## src/rtl/video_timing_pkg.sv

```systemverilog
// -----------------------------------------------------------------------------
// video_timing_pkg
// Shared raster constants for the HDMI overlay path.
//   COORD_W        : coordinate width shared with the overlay enable control
//   MAX_TOTAL      : largest axis total representable in COORD_W bits
//   P1080_* / P720_* : CEA 1080p60 and 720p60 timing presets
//   axis_total()   : ACTIVE+FP+SYNC+BP for one axis
// -----------------------------------------------------------------------------
package video_timing_pkg;

    localparam int unsigned COORD_W   = 12;
    localparam int unsigned MAX_TOTAL = 1 << COORD_W;

    // 1920x1080 @ 60 Hz, 148.5 MHz pixel clock
    localparam int unsigned P1080_H_ACTIVE = 1920;
    localparam int unsigned P1080_H_FP     = 88;
    localparam int unsigned P1080_H_SYNC   = 44;
    localparam int unsigned P1080_H_BP     = 148;
    localparam int unsigned P1080_V_ACTIVE = 1080;
    localparam int unsigned P1080_V_FP     = 4;
    localparam int unsigned P1080_V_SYNC   = 5;
    localparam int unsigned P1080_V_BP     = 36;
    localparam bit          P1080_H_POL    = 1'b1;
    localparam bit          P1080_V_POL    = 1'b1;

    // 1280x720 @ 60 Hz, 74.25 MHz pixel clock
    localparam int unsigned P720_H_ACTIVE  = 1280;
    localparam int unsigned P720_H_FP      = 110;
    localparam int unsigned P720_H_SYNC    = 40;
    localparam int unsigned P720_H_BP      = 220;
    localparam int unsigned P720_V_ACTIVE  = 720;
    localparam int unsigned P720_V_FP      = 5;
    localparam int unsigned P720_V_SYNC    = 5;
    localparam int unsigned P720_V_BP      = 20;
    localparam bit          P720_H_POL     = 1'b1;
    localparam bit          P720_V_POL     = 1'b1;

    function automatic int unsigned axis_total(
        input int unsigned active,
        input int unsigned fp,
        input int unsigned sync,
        input int unsigned bp
    );
        return active + fp + sync + bp;
    endfunction

endpackage

```

## src/rtl/video_axis_counter.sv

```systemverilog
// -----------------------------------------------------------------------------
// video_axis_counter
// One raster axis: position counter with wrap, active and sync decodes.
// Layout along the axis: active, front porch, sync, back porch.
//   i_clk, i_rst_n : clock, asynchronous active-low reset
//   i_run          : generator will be running next cycle; low clears the axis
//   i_step         : advance the position by one this cycle
//   o_count        : registered position, 0..TOTAL-1
//   o_wrap         : this cycle steps from TOTAL-1 back to 0 (combinational)
//   o_active       : next position lies in the active region (combinational)
//   o_sync         : registered sync, POL when asserted, aligned with o_count
// -----------------------------------------------------------------------------
module video_axis_counter
    import video_timing_pkg::*;
#(
    parameter int unsigned ACTIVE = P1080_H_ACTIVE,
    parameter int unsigned FP     = P1080_H_FP,
    parameter int unsigned SYNC   = P1080_H_SYNC,
    parameter int unsigned BP     = P1080_H_BP,
    parameter bit          POL    = 1'b1
) (
    input  logic               i_clk,
    input  logic               i_rst_n,
    input  logic               i_run,
    input  logic               i_step,
    output logic [COORD_W-1:0] o_count,
    output logic               o_wrap,
    output logic               o_active,
    output logic               o_sync
);

    localparam int unsigned TOTAL = axis_total(ACTIVE, FP, SYNC, BP);

    if (TOTAL > MAX_TOTAL) begin : g_total_too_large
        $error("video_axis_counter: axis total %0d exceeds %0d", TOTAL, MAX_TOTAL);
    end

    localparam logic [COORD_W-1:0] L_LAST       = COORD_W'(TOTAL - 1);
    localparam logic [COORD_W-1:0] L_ACTIVE     = COORD_W'(ACTIVE);
    localparam logic [COORD_W-1:0] L_SYNC_FIRST = COORD_W'(ACTIVE + FP);
    localparam logic [COORD_W-1:0] L_SYNC_LAST  = COORD_W'(ACTIVE + FP + SYNC - 1);

    logic [COORD_W-1:0] r_count;
    logic               r_sync;
    logic [COORD_W-1:0] w_next;
    logic               w_last;
    logic               w_in_sync;

    // Decodes are taken from the next position and registered alongside it,
    // so sync lines up with the count it describes.
    always_comb begin
        w_last = (r_count == L_LAST);
        w_next = r_count;
        if (!i_run) begin
            w_next = '0;
        end else if (i_step) begin
            w_next = w_last ? '0 : r_count + 1'b1;
        end
        o_wrap    = i_step && w_last;
        o_active  = (w_next < L_ACTIVE);
        w_in_sync = (w_next >= L_SYNC_FIRST) && (w_next <= L_SYNC_LAST);
    end

    always_ff @(posedge i_clk or negedge i_rst_n) begin
        if (!i_rst_n) begin
            r_count <= '0;
            r_sync  <= ~POL;
        end else begin
            r_count <= w_next;
            r_sync  <= (i_run && w_in_sync) ? POL : ~POL;
        end
    end

    assign o_count = r_count;
    assign o_sync  = r_sync;

endmodule

```

## src/rtl/hdmi_video_timing_gen.sv

```systemverilog
// -----------------------------------------------------------------------------
// hdmi_video_timing_gen
// Free-running raster timing generator for the HDMI overlay path.
//   pixel_clock   : pixel clock, all state on the rising edge
//   reset_n       : asynchronous active-low reset
//   timing_enable : run request; low holds the generator idle at (0,0)
//   x_counter     : horizontal position, 0..H_TOTAL-1
//   y_counter     : vertical position, 0..V_TOTAL-1
//   hsync, vsync  : syncs, asserted level H_POL / V_POL
//   de            : data enable, high in the active region
//   frame_start   : one-cycle pulse at (0,0)
//   line_start    : one-cycle pulse at x_counter=0
// All outputs are registered and describe the pixel shown on x/y that cycle.
// -----------------------------------------------------------------------------
module hdmi_video_timing_gen
    import video_timing_pkg::*;
#(
    parameter int unsigned H_ACTIVE = P1080_H_ACTIVE,
    parameter int unsigned H_FP     = P1080_H_FP,
    parameter int unsigned H_SYNC   = P1080_H_SYNC,
    parameter int unsigned H_BP     = P1080_H_BP,
    parameter int unsigned V_ACTIVE = P1080_V_ACTIVE,
    parameter int unsigned V_FP     = P1080_V_FP,
    parameter int unsigned V_SYNC   = P1080_V_SYNC,
    parameter int unsigned V_BP     = P1080_V_BP,
    parameter bit          H_POL    = P1080_H_POL,
    parameter bit          V_POL    = P1080_V_POL
) (
    input  logic               pixel_clock,
    input  logic               reset_n,
    input  logic               timing_enable,
    output logic [COORD_W-1:0] x_counter,
    output logic [COORD_W-1:0] y_counter,
    output logic               hsync,
    output logic               vsync,
    output logic               de,
    output logic               frame_start,
    output logic               line_start
);

    localparam logic [0:0] ST_IDLE = 1'b0;
    localparam logic [0:0] ST_RUN  = 1'b1;

    logic [0:0] r_state;
    logic       r_de;
    logic       r_frame_start;
    logic       r_line_start;

    logic       w_h_step;
    logic       w_h_wrap;
    logic       w_v_wrap;
    logic       w_h_active;
    logic       w_v_active;

    // Counting only happens while already in RUN; the IDLE->RUN edge lands
    // on (0,0) because the counters are held at zero in IDLE.
    assign w_h_step = (r_state == ST_RUN);

    video_axis_counter #(
        .ACTIVE (H_ACTIVE),
        .FP     (H_FP),
        .SYNC   (H_SYNC),
        .BP     (H_BP),
        .POL    (H_POL)
    ) u_h_axis (
        .i_clk    (pixel_clock),
        .i_rst_n  (reset_n),
        .i_run    (timing_enable),
        .i_step   (w_h_step),
        .o_count  (x_counter),
        .o_wrap   (w_h_wrap),
        .o_active (w_h_active),
        .o_sync   (hsync)
    );

    video_axis_counter #(
        .ACTIVE (V_ACTIVE),
        .FP     (V_FP),
        .SYNC   (V_SYNC),
        .BP     (V_BP),
        .POL    (V_POL)
    ) u_v_axis (
        .i_clk    (pixel_clock),
        .i_rst_n  (reset_n),
        .i_run    (timing_enable),
        .i_step   (w_h_wrap),
        .o_count  (y_counter),
        .o_wrap   (w_v_wrap),
        .o_active (w_v_active),
        .o_sync   (vsync)
    );

    // Next state equals the sampled enable in both states; dropping the
    // enable aborts the frame and the next enable restarts at (0,0).
    always_ff @(posedge pixel_clock or negedge reset_n) begin
        if (!reset_n) begin
            r_state       <= ST_IDLE;
            r_de          <= 1'b0;
            r_frame_start <= 1'b0;
            r_line_start  <= 1'b0;
        end else begin
            r_state       <= timing_enable ? ST_RUN : ST_IDLE;
            r_de          <= timing_enable && w_h_active && w_v_active;
            r_line_start  <= timing_enable && ((r_state == ST_IDLE) || w_h_wrap);
            r_frame_start <= timing_enable && ((r_state == ST_IDLE) || w_v_wrap);
        end
    end

    assign de          = r_de;
    assign frame_start = r_frame_start;
    assign line_start  = r_line_start;

endmodule

```

## config.mk

```make
export PLATFORM = ihp-sg13g2
export DESIGN_NAME = hdmi_video_timing_gen
export DESIGN_NICKNAME = d
export VERILOG_FILES = /design/src/rtl/video_timing_pkg.sv /design/src/rtl/video_axis_counter.sv /design/src/rtl/hdmi_video_timing_gen.sv
export SDC_FILE = /design/constraint.sdc
export NUM_CORES = 1
export LEC_CHECK = 0
export ABC_AREA = 1
export BUFFER_PORTS_ARGS = -buffer_cell sg13g2_buf_2
export CORE_MARGIN = 25
export CORE_UTILIZATION = 50
export DETAILED_ROUTE_END_ITERATION = 16
export GPL_ROUTABILITY_DRIVEN = 0
export HOLD_SLACK_MARGIN = 0.08
export PLACE_DENSITY = 0.84
export SETUP_SLACK_MARGIN = 0.1
export SYNTH_ARGS = -nofsm -noshare
export SYNTH_HDL_FRONTEND = slang
export SYNTH_HIERARCHICAL = 1
export SYNTH_SLANG_ARGS = --single-unit
export TNS_END_PERCENT = 1
```

## constraint.sdc

```tcl
create_clock -name pixel_clock -period 2.56 [get_ports pixel_clock]
set_input_delay 0.128 -clock pixel_clock [delete_from_list [all_inputs] [get_ports pixel_clock]]
set_output_delay 0.128 -clock pixel_clock [all_outputs]
set_load 0.02 [all_outputs]
```

==> run summary, run 1 <==
The mapped cell area is about 3000 um^2. The filler-free cell count of the finished design came out at 266. The worst-case IR drop observed on VDD is between 2 and 2.5 mV.

The die extent in y came out at 128 um. In the final layout, the multi-input gates occupy roughly 1400 um^2. The relative contribution of combinational cells to total power is 0.030. The worst setup path is captured at a flop. The clock group share of total power is 0.262. The CTS buffer count came out at 9. The fraction of power spent switching nets came out at 0.143.

For this run, the total global-route usage over all layers was measured as 0.0517. In this run, synthesis produced a sequential element count of 30. The internal power component came out at 776 uW.

The total count of hold-check failures in the final report is 0. The number of buffers inserted by hold repair at cts is 0. The total number of H-tree levels is 3. The fraction of final layout cells with drive strength greater than 1 is 0.244. During I/O placement, the number of pins put on the boundary was 32. The number of cells produced by synthesis is roughly 220. The number of placed instances, taps included is around 260. The register cell area after layout came out at roughly 1500 um^2. The insertion delay of the later-clocked pin in the worst-skew pair is around 0.21 ns. The tap cell instance count is 0. The sum of routed wire length over all layers came out at 5580 um. The placed cell area came out at 3370 um^2.

For this block, the via count after detailed routing is roughly 1,500. The number of DRC violations after detailed routing is 0. In the layout the commonest cells are sg13g2_inv_1 (39), sg13g2_nand2_1 (38), sg13g2_buf_2 (31).

The critical path in this run is classified as flop to flop. The number of global-route vias before repair came out at roughly 1,500. Buffers added to address setup during post-CTS repair amount to 0. Each instance of the synthesized netlist takes up on average about 14 um^2. The die is approximately 130 um wide.

The initial cell density of the core is 0.520. The final setup violation count came out at 0. By area the synthesized netlist is led by sg13g2_dfrbpq_1 (48%), sg13g2_nand2_1 (9.1%), sg13g2_nor2_1 (7.2%), sg13g2_nand3_1 (6.9%), sg13g2_inv_1 (6.6%). The flow ran to the end, and the final reports show no timing, DRC or antenna violations.

The max-fanout violation count is 0. The clock drives 30 sinks. The worst clock skew on the final layout is around 0.0041 ns. The number of gates resized after CTS is 0.

The final-layout worst hold slack came out at slightly above 0.1 ns. The post-route standard cell area excluding fillers is 3510 um^2. The minimum clock period is 2.11 ns.

The worst endpoint data arrival time came out at about 2.2 ns. In this run the remaining antenna-violating nets after routing total 0. The required arrival time at the worst endpoint came out at 2.66 ns. The routed wire length per instance came out at roughly 21 um. The number of standard-cell rows in the floorplan came out at 20. The slew at the pin with the worst max-slew slack is around 0.23 ns.

The power per cell area is roughly 260 nW/um^2. The root buffer cell chosen for the clock tree is sg13g2_buf_4. Measured against its own limit, the worst slew margin works out to 0.908. The area growth from synthesis to layout is 15.3%. The area share of the leading cell type in the synthesized netlist came out at 0.483.

Setup total negative slack on the finished layout was measured at 0 ns. The highest fanout seen on the critical path came out at 6. The tightest min-delay check is of the input port to flop type. Summed over all cells, the static leakage comes to 0.162 uW. The initial detailed-routing violation count is between 70 and 80. The first detailed-routing pass ran for 4 iterations. Derived from the worst setup path, the maximum achievable clock frequency is 473 MHz. The library cell used most frequently in the layout, excluding fill and tap cells, is sg13g2_inv_1.

The net count of the mapped netlist is about 220. The final clock period utilization by the worst path came out at 0.825. The clock-pin slew reported for the worst setup and hold paths after clock tree synthesis is 0.04 ns.

Yosys printed 5 warnings. The total die area is between 15,000 and 20,000 um^2. The sum of overflow across all layers after global routing came out at 0.

The final antenna diode count is 0. The ratio of routed vias to standard cells is between 5 and 6. The number of nets at the end of the flow is 269. The total power draw came out at ~900 uW. The detailed placer's ending HPWL came out at between 4000 and 5000 um. The post-synthesis sequential area ratio came out at 0.483. The floorplan core area came out at roughly 5800 um^2. The worst setup path is launched from a flop. The pin count of the biggest net entering global routing came out at 9. The wire length of the first global-routing pass came out at around 9300 um. The count of port buffers added during placement came out at 31. The TritonCTS clock tree is done. The initial antenna violation count is 0.

Setup repair after global routing left no endpoint under its margin. The number of fill cells came out at between 300 and 400. The total net switching power is approximately 130 uW. The prevailing post-synth register cell is sg13g2_dfrbpq_1. The library cell occupying the most area in the post-synthesis netlist is sg13g2_dfrbpq_1. The buffer depth of the longest clock path is 2. The number of max-cap violations is 0. Of the total power, registers draw 0.707. The number of distinct library cells after synthesis is 20. The max-slew violation count came to 0.
[critical path, stage by stage (launching register included)]
cell and delay (ns):
sg13g2_dfrbpq_1 0.24, sg13g2_nand2_2 0.10, sg13g2_nor3_2 0.16, sg13g2_nand3_1 0.14
sg13g2_inv_1 0.12, sg13g2_nand2_2 0.09, sg13g2_nor3_2 0.16, sg13g2_nand3_1 0.26
sg13g2_nor2_2 0.13, sg13g2_nand2_1 0.10, sg13g2_nand3_1 0.08, sg13g2_nor2b_2 0.14
sg13g2_nand3_1 0.09, sg13g2_a21oi_1 0.08, sg13g2_nor2b_2 0.11
[cell families after synthesis]
logic type,share of synthesized area
AND/OR/NAND/NOR,0.409
AO/OA/AOI/OAI,0.0274
flip-flops,0.483
buffers and inverters,0.0710
XOR/XNOR,0.00955
[sequential cells by signal, summed over array words and instances (netlist names)]
signal,cells
u_h_axis/o_count,12
u_v_axis/o_count,12
de,1
frame_start,1
line_start,1
r_state,1
u_h_axis/o_sync,1
u_v_axis/o_sync,1
[layer usage]
metal	track usage	wire [um]	vias to the layer above
Metal4	0.00174	145	0
Metal3	0.0740	2240	25
Metal2	0.139	3190	639
Metal1	-	-	808
Metal5	0	0	-
[cell type report]
type | instances | share of cell area
sequential | 30 | 0.419
clock buffer | 9 | 0.0372
multi-input combinational | 149 | 0.386
inverter | 39 | 0.0616
clock inverter | 2 | 0.00310
timing repair buffer | 37 | 0.0926
[power groups by stage]
stage	clock [uW]	sequential [uW]	combinational (uW)
5_1_grt	263	641	31.0
3_3_place_gp	0	647	27.4
6_report	238	641	27.2
3_5_place_dp	0	647	27.9
2_1_floorplan	0	650	8.14
4_1_cts	245	641	28.1
[synthesized netlist by cell type (2+ instances only)]
cell	instances
sg13g2_nand2_1	38
sg13g2_inv_1	37
sg13g2_dfrbpq_1	30
sg13g2_nor2_1	30
sg13g2_nand3_1	23
sg13g2_nor3_1	8
sg13g2_nand4_1	7
sg13g2_nor2b_1	7
sg13g2_nor3_2	7
sg13g2_a21oi_1	6
sg13g2_nor2_2	5
sg13g2_nand2_2	4
sg13g2_nand2b_1	4
sg13g2_nor2b_2	3
sg13g2_a21oi_2	2
sg13g2_inv_2	2
sg13g2_nand2b_2	2
[through the flow]
step | setup slack [ns] | utilization
6_report | 0.448 | 0.600
5_1_grt | 0.169 | 0.600
3_3_place_gp | 0.635 | 0.576
4_1_cts | 0.451 | 0.600
2_1_floorplan | 0.762 | -
3_5_place_dp | 0.499 | 0.576
[final timing paths]
check,startpoint,end,slack [ns],depth (start not counted)
max in group asynchronous,reset_n,u_v_axis/o_count[3],1.97,3
min in group asynchronous,reset_n,u_h_axis/o_count[2],0.29,2
hold reg to reg,u_h_axis/o_count[1],u_h_axis/o_count[1],0.35,2
hold / removal,timing_enable,frame_start,0.10,3
setup / recovery,r_state,de,0.45,14
setup reg to reg,r_state,de,0.45,14
(Power assumes the default switching activity.)
==> inputs of run 2 (changes only) <==
- PLACE_DENSITY: 0.84 -> 0.87
- clock period: 2.56 -> 1.7 ns (I/O delays scaled with it)
==> run summary, run 2 (synthesized netlist as in run 1, its figures left out) <==
VDD sags by at most just under 3 mV. The power per cell area is 372 nW/um^2. From synthesis to final layout, the design area changed by 26.7%. The initial detailed-routing violation count came out at between 100 and 150.

The flow inserted 0 tap cells. The number of global-route vias before repair is approximately 1,600. In this run the core area contains 20 standard-cell rows. The total overflow left after global routing is 0. Dividing the detail-routed wire length by the instance count gives 21.1 um. The final reports fail on negative setup slack. The worst-case setup slack after placement came out at -0.0367 ns. In the global route stage, overall resource usage came out at 0.0550. The max-fanout violation count is 0. The final clock period utilization by the worst path is 1.04. STA classifies the critical path endpoint as a flop. The initial utilization of the core area, before any placement, comes to 0.520. At the end of the flow the core is filled with cells to 0.659. The number of DRC violations after detailed routing came out at 0. The tree is rooted in a sg13g2_buf_4. The run finished, with violations left. The width of the chip is about 130 um. The detailed-routing iteration count for the pre-antenna-repair pass came out at 4. The required arrival time at the worst endpoint came out at between 1.5 and 2 ns. The CTS buffer count came out at 9. In the layout the commonest cells are sg13g2_inv_1 (35), sg13g2_buf_1 (35), sg13g2_buf_2 (34). The clock group share of total power came out at 0.293. The count of port buffers added during placement is 31. The sum of Metal3 wire segment lengths after detailed routing came out at 2380 um. The first global-routing pass estimated 9910 um of wire. The initial antenna violation count is 0.

The maximum operating frequency is roughly 560 MHz. The final antenna diode count came out at 0. The clock drives 30 sinks. The leakage power came out at 0.146 uW. Wires add up to around 6400 um. Of the total power, the share spent switching nets is 0.157.

The placed instances occupy a cell area of ~3500 um^2. The max-slew violation count came out at 0. Between clock sinks in the finished design, the worst skew comes to between 0.008 and 0.009 ns. The clock-pin slew reported for the worst setup and hold paths after clock tree synthesis is ~0.040 ns. The design draws between 1000 and 1500 uW.

The post-route standard cell area excluding fillers came out at around 3900 um^2. The sort of element at the start of the critical path is a flop. The filler-free cell count of the finished design came out at between 300 and 400.

The number of cell instances on the worst register-to-register path is 15. Across the run, the number of max-cap violations was 0. The TritonCTS clock tree is done.

The die extent in y came out at between 100 and 150 um. The pin count of the biggest net entering global routing is 9. The floorplan core area came out at roughly 6000 um^2.

The minimum clock period came out at 1.77 ns. At the later pin of the worst-skew pair, clock insertion delay measures about 0.22 ns. The final setup violation count came out at 3. The total number of vias is between 1,500 and 2,000. In this run the count of I/O pins placed on the die edge is 32.

Data on the critical path arrives at its endpoint at roughly 1.9 ns. The register cell area after layout came out at approximately 1500 um^2. The share of total power dissipated in sequential elements is 0.674. The routed length on Metal2 came out at between 3000 and 4000 um. The buffer depth of the longest clock path is 2.

The total die area came out at roughly 16,000 um^2. The slew at the pin with the worst max-slew slack came out at roughly 0.23 ns. The worst relative slew slack is 0.908.

The internal power component came out at ~1200 uW. The total count of hold-check failures in the final report came to 0. The setup slack of the critical path after layout came out at -0.0745 ns. In this run the worst path has a maximum fanout of 4. Setup repair after global routing could not meet its margin everywhere.

The post-detailed-route count of antenna-violating nets came out at 0. In the final layout, the share of cells above drive strength 1 is 0.296. Summed over all nets, the half-perimeter wirelength after detailed placement is between 4000 and 5000 um. The H-tree was split into 3 levels. Fill cells in the final layout number 300. The total net switching power came out at 225 uW. The share of total power dissipated in combinational logic is 0.034.

The kind of critical path is flop to flop. The multi-input combinational cells in the finished layout cover a total of about 1400 um^2. Including well taps, the total number of placed cells is between 200 and 300. The worst hold path belongs to the class input port to asynchronous set/reset pin. The net count of the finished layout is roughly 300. Using the TritonRoute via totals, the vias-per-cell ratio works out to approximately 5.6. The total length of routed Metal4 wires is roughly 330 um.
run 2: through the flow:
stage	hold WS (ns)	TNS [ns]
after floorplan	0.117	-0.0931
after global placement	0.313	0
after detailed placement	0.312	-0.0477
after CTS	0.0981	0
after global routing	0.0909	-0.964
final	0.106	-0.172
run 2: power by group through the flow:
stage	sequential (uW)	combinational (uW)	clock (uW)
after floorplan	981	12.3	0
after global placement	975	43.8	0
after detailed placement	975	44.5	0
after CTS	964	46.9	426
after global routing	964	53.3	462
final	964	48.0	419
run 2: routing by layer:
layer / vias to the layer above / share of wire / track usage
Metal5: - / 0.0061 / 0
Metal1: 872 / - / -
Metal4: 3 / 0.051 / 0.00174
Metal2: 771 / 0.57 / 0.156
Metal3: 52 / 0.37 / 0.0727
run 2: critical path, stage by stage, from the launching register on:
cell and delay [ns]:
sg13g2_dfrbpq_2 0.19, sg13g2_nand2_2 0.07, sg13g2_nor3_2 0.10, sg13g2_nand3_1 0.16, sg13g2_inv_2 0.06, sg13g2_nand2_2 0.08, sg13g2_nor3_2 0.13, sg13g2_nand3_1 0.09
sg13g2_buf_4 0.10, sg13g2_buf_4 0.07, sg13g2_nor3_2 0.08, sg13g2_nand4_1 0.18, sg13g2_nor2b_1 0.11, sg13g2_nor3_2 0.06, sg13g2_a21oi_1 0.07, sg13g2_nor2b_2 0.11
run 2: final timing paths:
| path | slack, ns | to | from |
|---|---|---|---|
| max in group asynchronous | 1.12 | u_v_axis/o_count[7] | reset_n |
| worst max-delay path | -0.07 | de | u_h_axis/o_count[0] |
| min in group pixel_clock | 0.11 | u_h_axis/o_count[6] | timing_enable |
| worst min register to register | 0.33 | u_h_axis/o_count[1] | u_h_axis/o_count[1] |
| worst max register to register | -0.07 | de | u_h_axis/o_count[0] |
| worst min-delay path | 0.11 | u_h_axis/o_sync | reset_n |
run 2: final cells by class:
class / instances / share of cell area
Sequential cell: 30 / 0.384
Multi-Input combinational cell: 149 / 0.363
Clock inverter: 2 / 0.00283
Inverter: 39 / 0.0589
Timing Repair Buffer: 67 / 0.148
Clock buffer: 14 / 0.0433
run 2: repair_timing:
action	CTS	global route
resized for setup	8	8
hold buffers	1	0
pin swaps	5	11
setup buffers	7	6
gates cloned	0	0
endpoints found under the setup margin	3	6
endpoints found under the hold margin	1	0
==> inputs of run 3 (changes only) <==
- PLACE_DENSITY: 0.87 -> 0.84
- clock period: 1.7 -> 1.95 ns (I/O delays scaled with it)
==> run summary, run 3 (synthesized netlist as in run 1, its figures left out) <==
The flow ran to the end, and the final reports show no timing, DRC or antenna violations. The pre-antenna-repair detailed-routing pass consisted of 4 iterations. The die covers between 15,000 and 20,000 um^2.

The number of buffers inserted by hold repair at cts is 0. The clock group share of total power is 0.262. The worst setup path is launched from a flop. The worst endpoint data arrival time came out at between 1.5 and 2 ns. The total net switching power came out at 171 uW.

Dividing total power by cell area gives a power density of ~320 nW/um^2. The sum of overflow across all layers after global routing is 0. The fraction of final layout cells with drive strength greater than 1 came out at 0.307. The initial detailed-routing violation count is 100. The number of DRC violations after detailed routing is 0.

The post-layout utilization of the core came out at 0.629. The leakage power is roughly 0.16 uW. Across the placement rows, the number of tap cells is 0.

The count of port buffers added during placement is 31. The final setup violation count came out at 0. The die extent in y is 128 um.

The pin count of the biggest net entering global routing is 9. The internal power of the cells totals between 1000 and 1500 uW. Based on the critical path, the design can be clocked at up to roughly 560 MHz. After floorplanning, the core was divided into 20 placement rows.

The post-detailed-route count of antenna-violating nets is 0. The max-slew violation count is 0. Setup repair after global routing could not meet its margin everywhere. The largest individual stage delay along the critical path comes from the cell sg13g2_dfrbpq_2. The sum of routed wire length over all layers is about 6100 um. The required arrival time at the worst endpoint came out at 2.05 ns.

After layout, the design draws a total of around 1200 uW. The setup path with the least slack is of type flop to flop. For the worst-skew pair, the clock arrives at the later sink with an insertion delay of 0.22 ns.

Broken down by cell family, the worst path's largest delay share belongs to simple AND/OR/NAND/NOR gates. Clock-pin slew was measured on the worst setup and hold paths at approximately 0.040 ns. The max-fanout violation count is 0.

The ratio of routed vias to standard cells is 5.80. The post-synthesis to final-layout area growth is 20.8%. The number of max-cap violations is 0. In the layout the commonest cells are sg13g2_inv_1 (37), sg13g2_nand2_1 (36), sg13g2_buf_2 (31).

Leaving out fill and tap cells, the most frequent cell in the layout is sg13g2_inv_1. The relative contribution of combinational cells to total power came out at 0.032. The power share of the sequential group came out at 0.707.

The width of the chip is 128 um. The final clock period utilization by the worst path came out at 0.919. The worst relative slew slack came out at 0.905. The TritonCTS clock tree is done. The initial antenna violation count came out at 0. The number of global-route vias before repair came to approximately 1,500. The total count of hold-check failures in the final report was 0. Of the total power, the share spent switching nets is 0.143.

The number of top-level pins is 32. The buffering stage count on the worst path with inverters included is 4. The worst clock skew on the final layout is 0.00532 ns. The initial utilization of the core area, before any placement, comes to 0.520. The routed design could run at a clock period as short as ~1.8 ns. The number of nets at the end of the flow is 283.

The number of sinks driven by the clock tree came out at 30. The final-layout worst hold slack is between 0.1 and 0.15 ns. The buffer depth of the longest clock path is 2. STA classifies the critical path endpoint as a flop. Summed over all failing endpoints, the final setup total negative slack is 0 ns. The wire length of the first global-routing pass came out at 9120 um. The global routing usage summed across all routing layers is 0.0506.

The routed wire length per instance is 22.0 um. The slew at the pin with the worst max-slew slack is between 0.2 and 0.25 ns. The total number of H-tree levels is 3. The floorplan core area is 5840 um^2.

The final antenna diode count came out at 0. The total number of vias is ~1,600. The critical path's largest stage delay came out at ~0.2 ns. In this run the worst path has a maximum fanout of 4. The critical path goes through inv_4, nor2_2, nand2_2, nor2_2, nand3_1, inv_2, nand2_2, nor3_2, nand3_1, buf_4, nor3_2, nand4_1, inv_1, nor2_1, nor3_2, a21oi_1, nor2b_2.

Once detailed placement completed, the half-perimeter wirelength came to 4630 um. The largest voltage drop on the vdd net is around 3.4 mV. In this run the clock root is driven by a sg13g2_buf_4. In this design, the critical path's most frequently occurring cell is sg13g2_nor3_2. The CTS buffer count is 9. The worst hold path belongs to the class input port to flop.
## run 3: cell types whose count changed in the layout (fill, tap and decap cells not counted), sizes merged
cell	previous run	this run
dlygate4sd3	1	0
buf	80	60
## run 3: per-stage QoR
step / setup WS (ns) / instance area [um^2] / std cells
detailed placement: 0.0870 / 3380 / 257
finish: 0.158 / 3670 / 280
global placement: 0.174 / 3380 / 257
global route: 0.000193 / 3670 / 280
floorplan: 0.152 / 3040 / 218
CTS: 0.131 / 3540 / 270
## run 3: per-layer routing
metal   up-vias  GRT usage  wire, um
Metal1      839          -         -
Metal2      736      0.140      3500
Metal3       45     0.0709      2340
Metal4        3          0       292
Metal5        -          0        12
## run 3: worst reg2reg max path, stage by stage (launching register included)
cell             delay (ns)
sg13g2_dfrbpq_2        0.20
sg13g2_inv_4           0.04
sg13g2_nor2_2          0.05
sg13g2_nand2_2         0.05
sg13g2_nor2_2          0.07
sg13g2_nand3_1         0.13
sg13g2_inv_2           0.06
sg13g2_nand2_2         0.08
sg13g2_nor3_2          0.12
sg13g2_nand3_1         0.11
sg13g2_buf_4           0.11
sg13g2_nor3_2          0.11
sg13g2_nand4_1         0.18
sg13g2_inv_1           0.06
sg13g2_nor2_1          0.04
sg13g2_nor3_2          0.12
sg13g2_a21oi_1         0.06
sg13g2_nor2b_2         0.09
## run 3: power groups by stage
stage	clock network [uW]	registers (uW)	logic (uW)
final	312	843	37.6
after global placement	0	850	36.4
after floorplan	0	854	10.7
after global routing	346	843	41.7
after CTS	321	841	36.9
after detailed placement	0	850	36.6
## run 3: path summary, 6_finish.rpt
| check | startpoint | to | slack [ns] | cells after the start |
|---|---|---|---|---|
| hold / removal | timing_enable | r_state | 0.15 | 2 |
| hold reg to reg | r_state | u_h_axis/o_count[0] | 0.32 | 2 |
| setup reg to reg | u_h_axis/o_count[7] | de | 0.16 | 17 |
| min in group asynchronous | reset_n | r_state | 0.29 | 2 |
| setup / recovery | u_h_axis/o_count[7] | de | 0.16 | 17 |
| max in group asynchronous | reset_n | u_v_axis/o_count[4] | 1.37 | 3 |
## run 3: area by class of cell
| cell class | count | area, um^2 |
|---|---|---|
| Timing Repair Buffer | 51 | 434 |
| Clock inverter | 2 | 10.9 |
| Clock buffer | 9 | 131 |
| Multi-Input combinational cell | 149 | 1390 |
| Inverter | 39 | 223 |
| Fill cell | 303 | 2170 |
| Sequential cell | 30 | 1490 |
## run 3: timing repair
item                                    4_1_cts  5_1_grt
endpoints found under the setup margin        2        4
pin swaps                                     0        6
resized for setup                             0       21
setup buffers                                 2       10
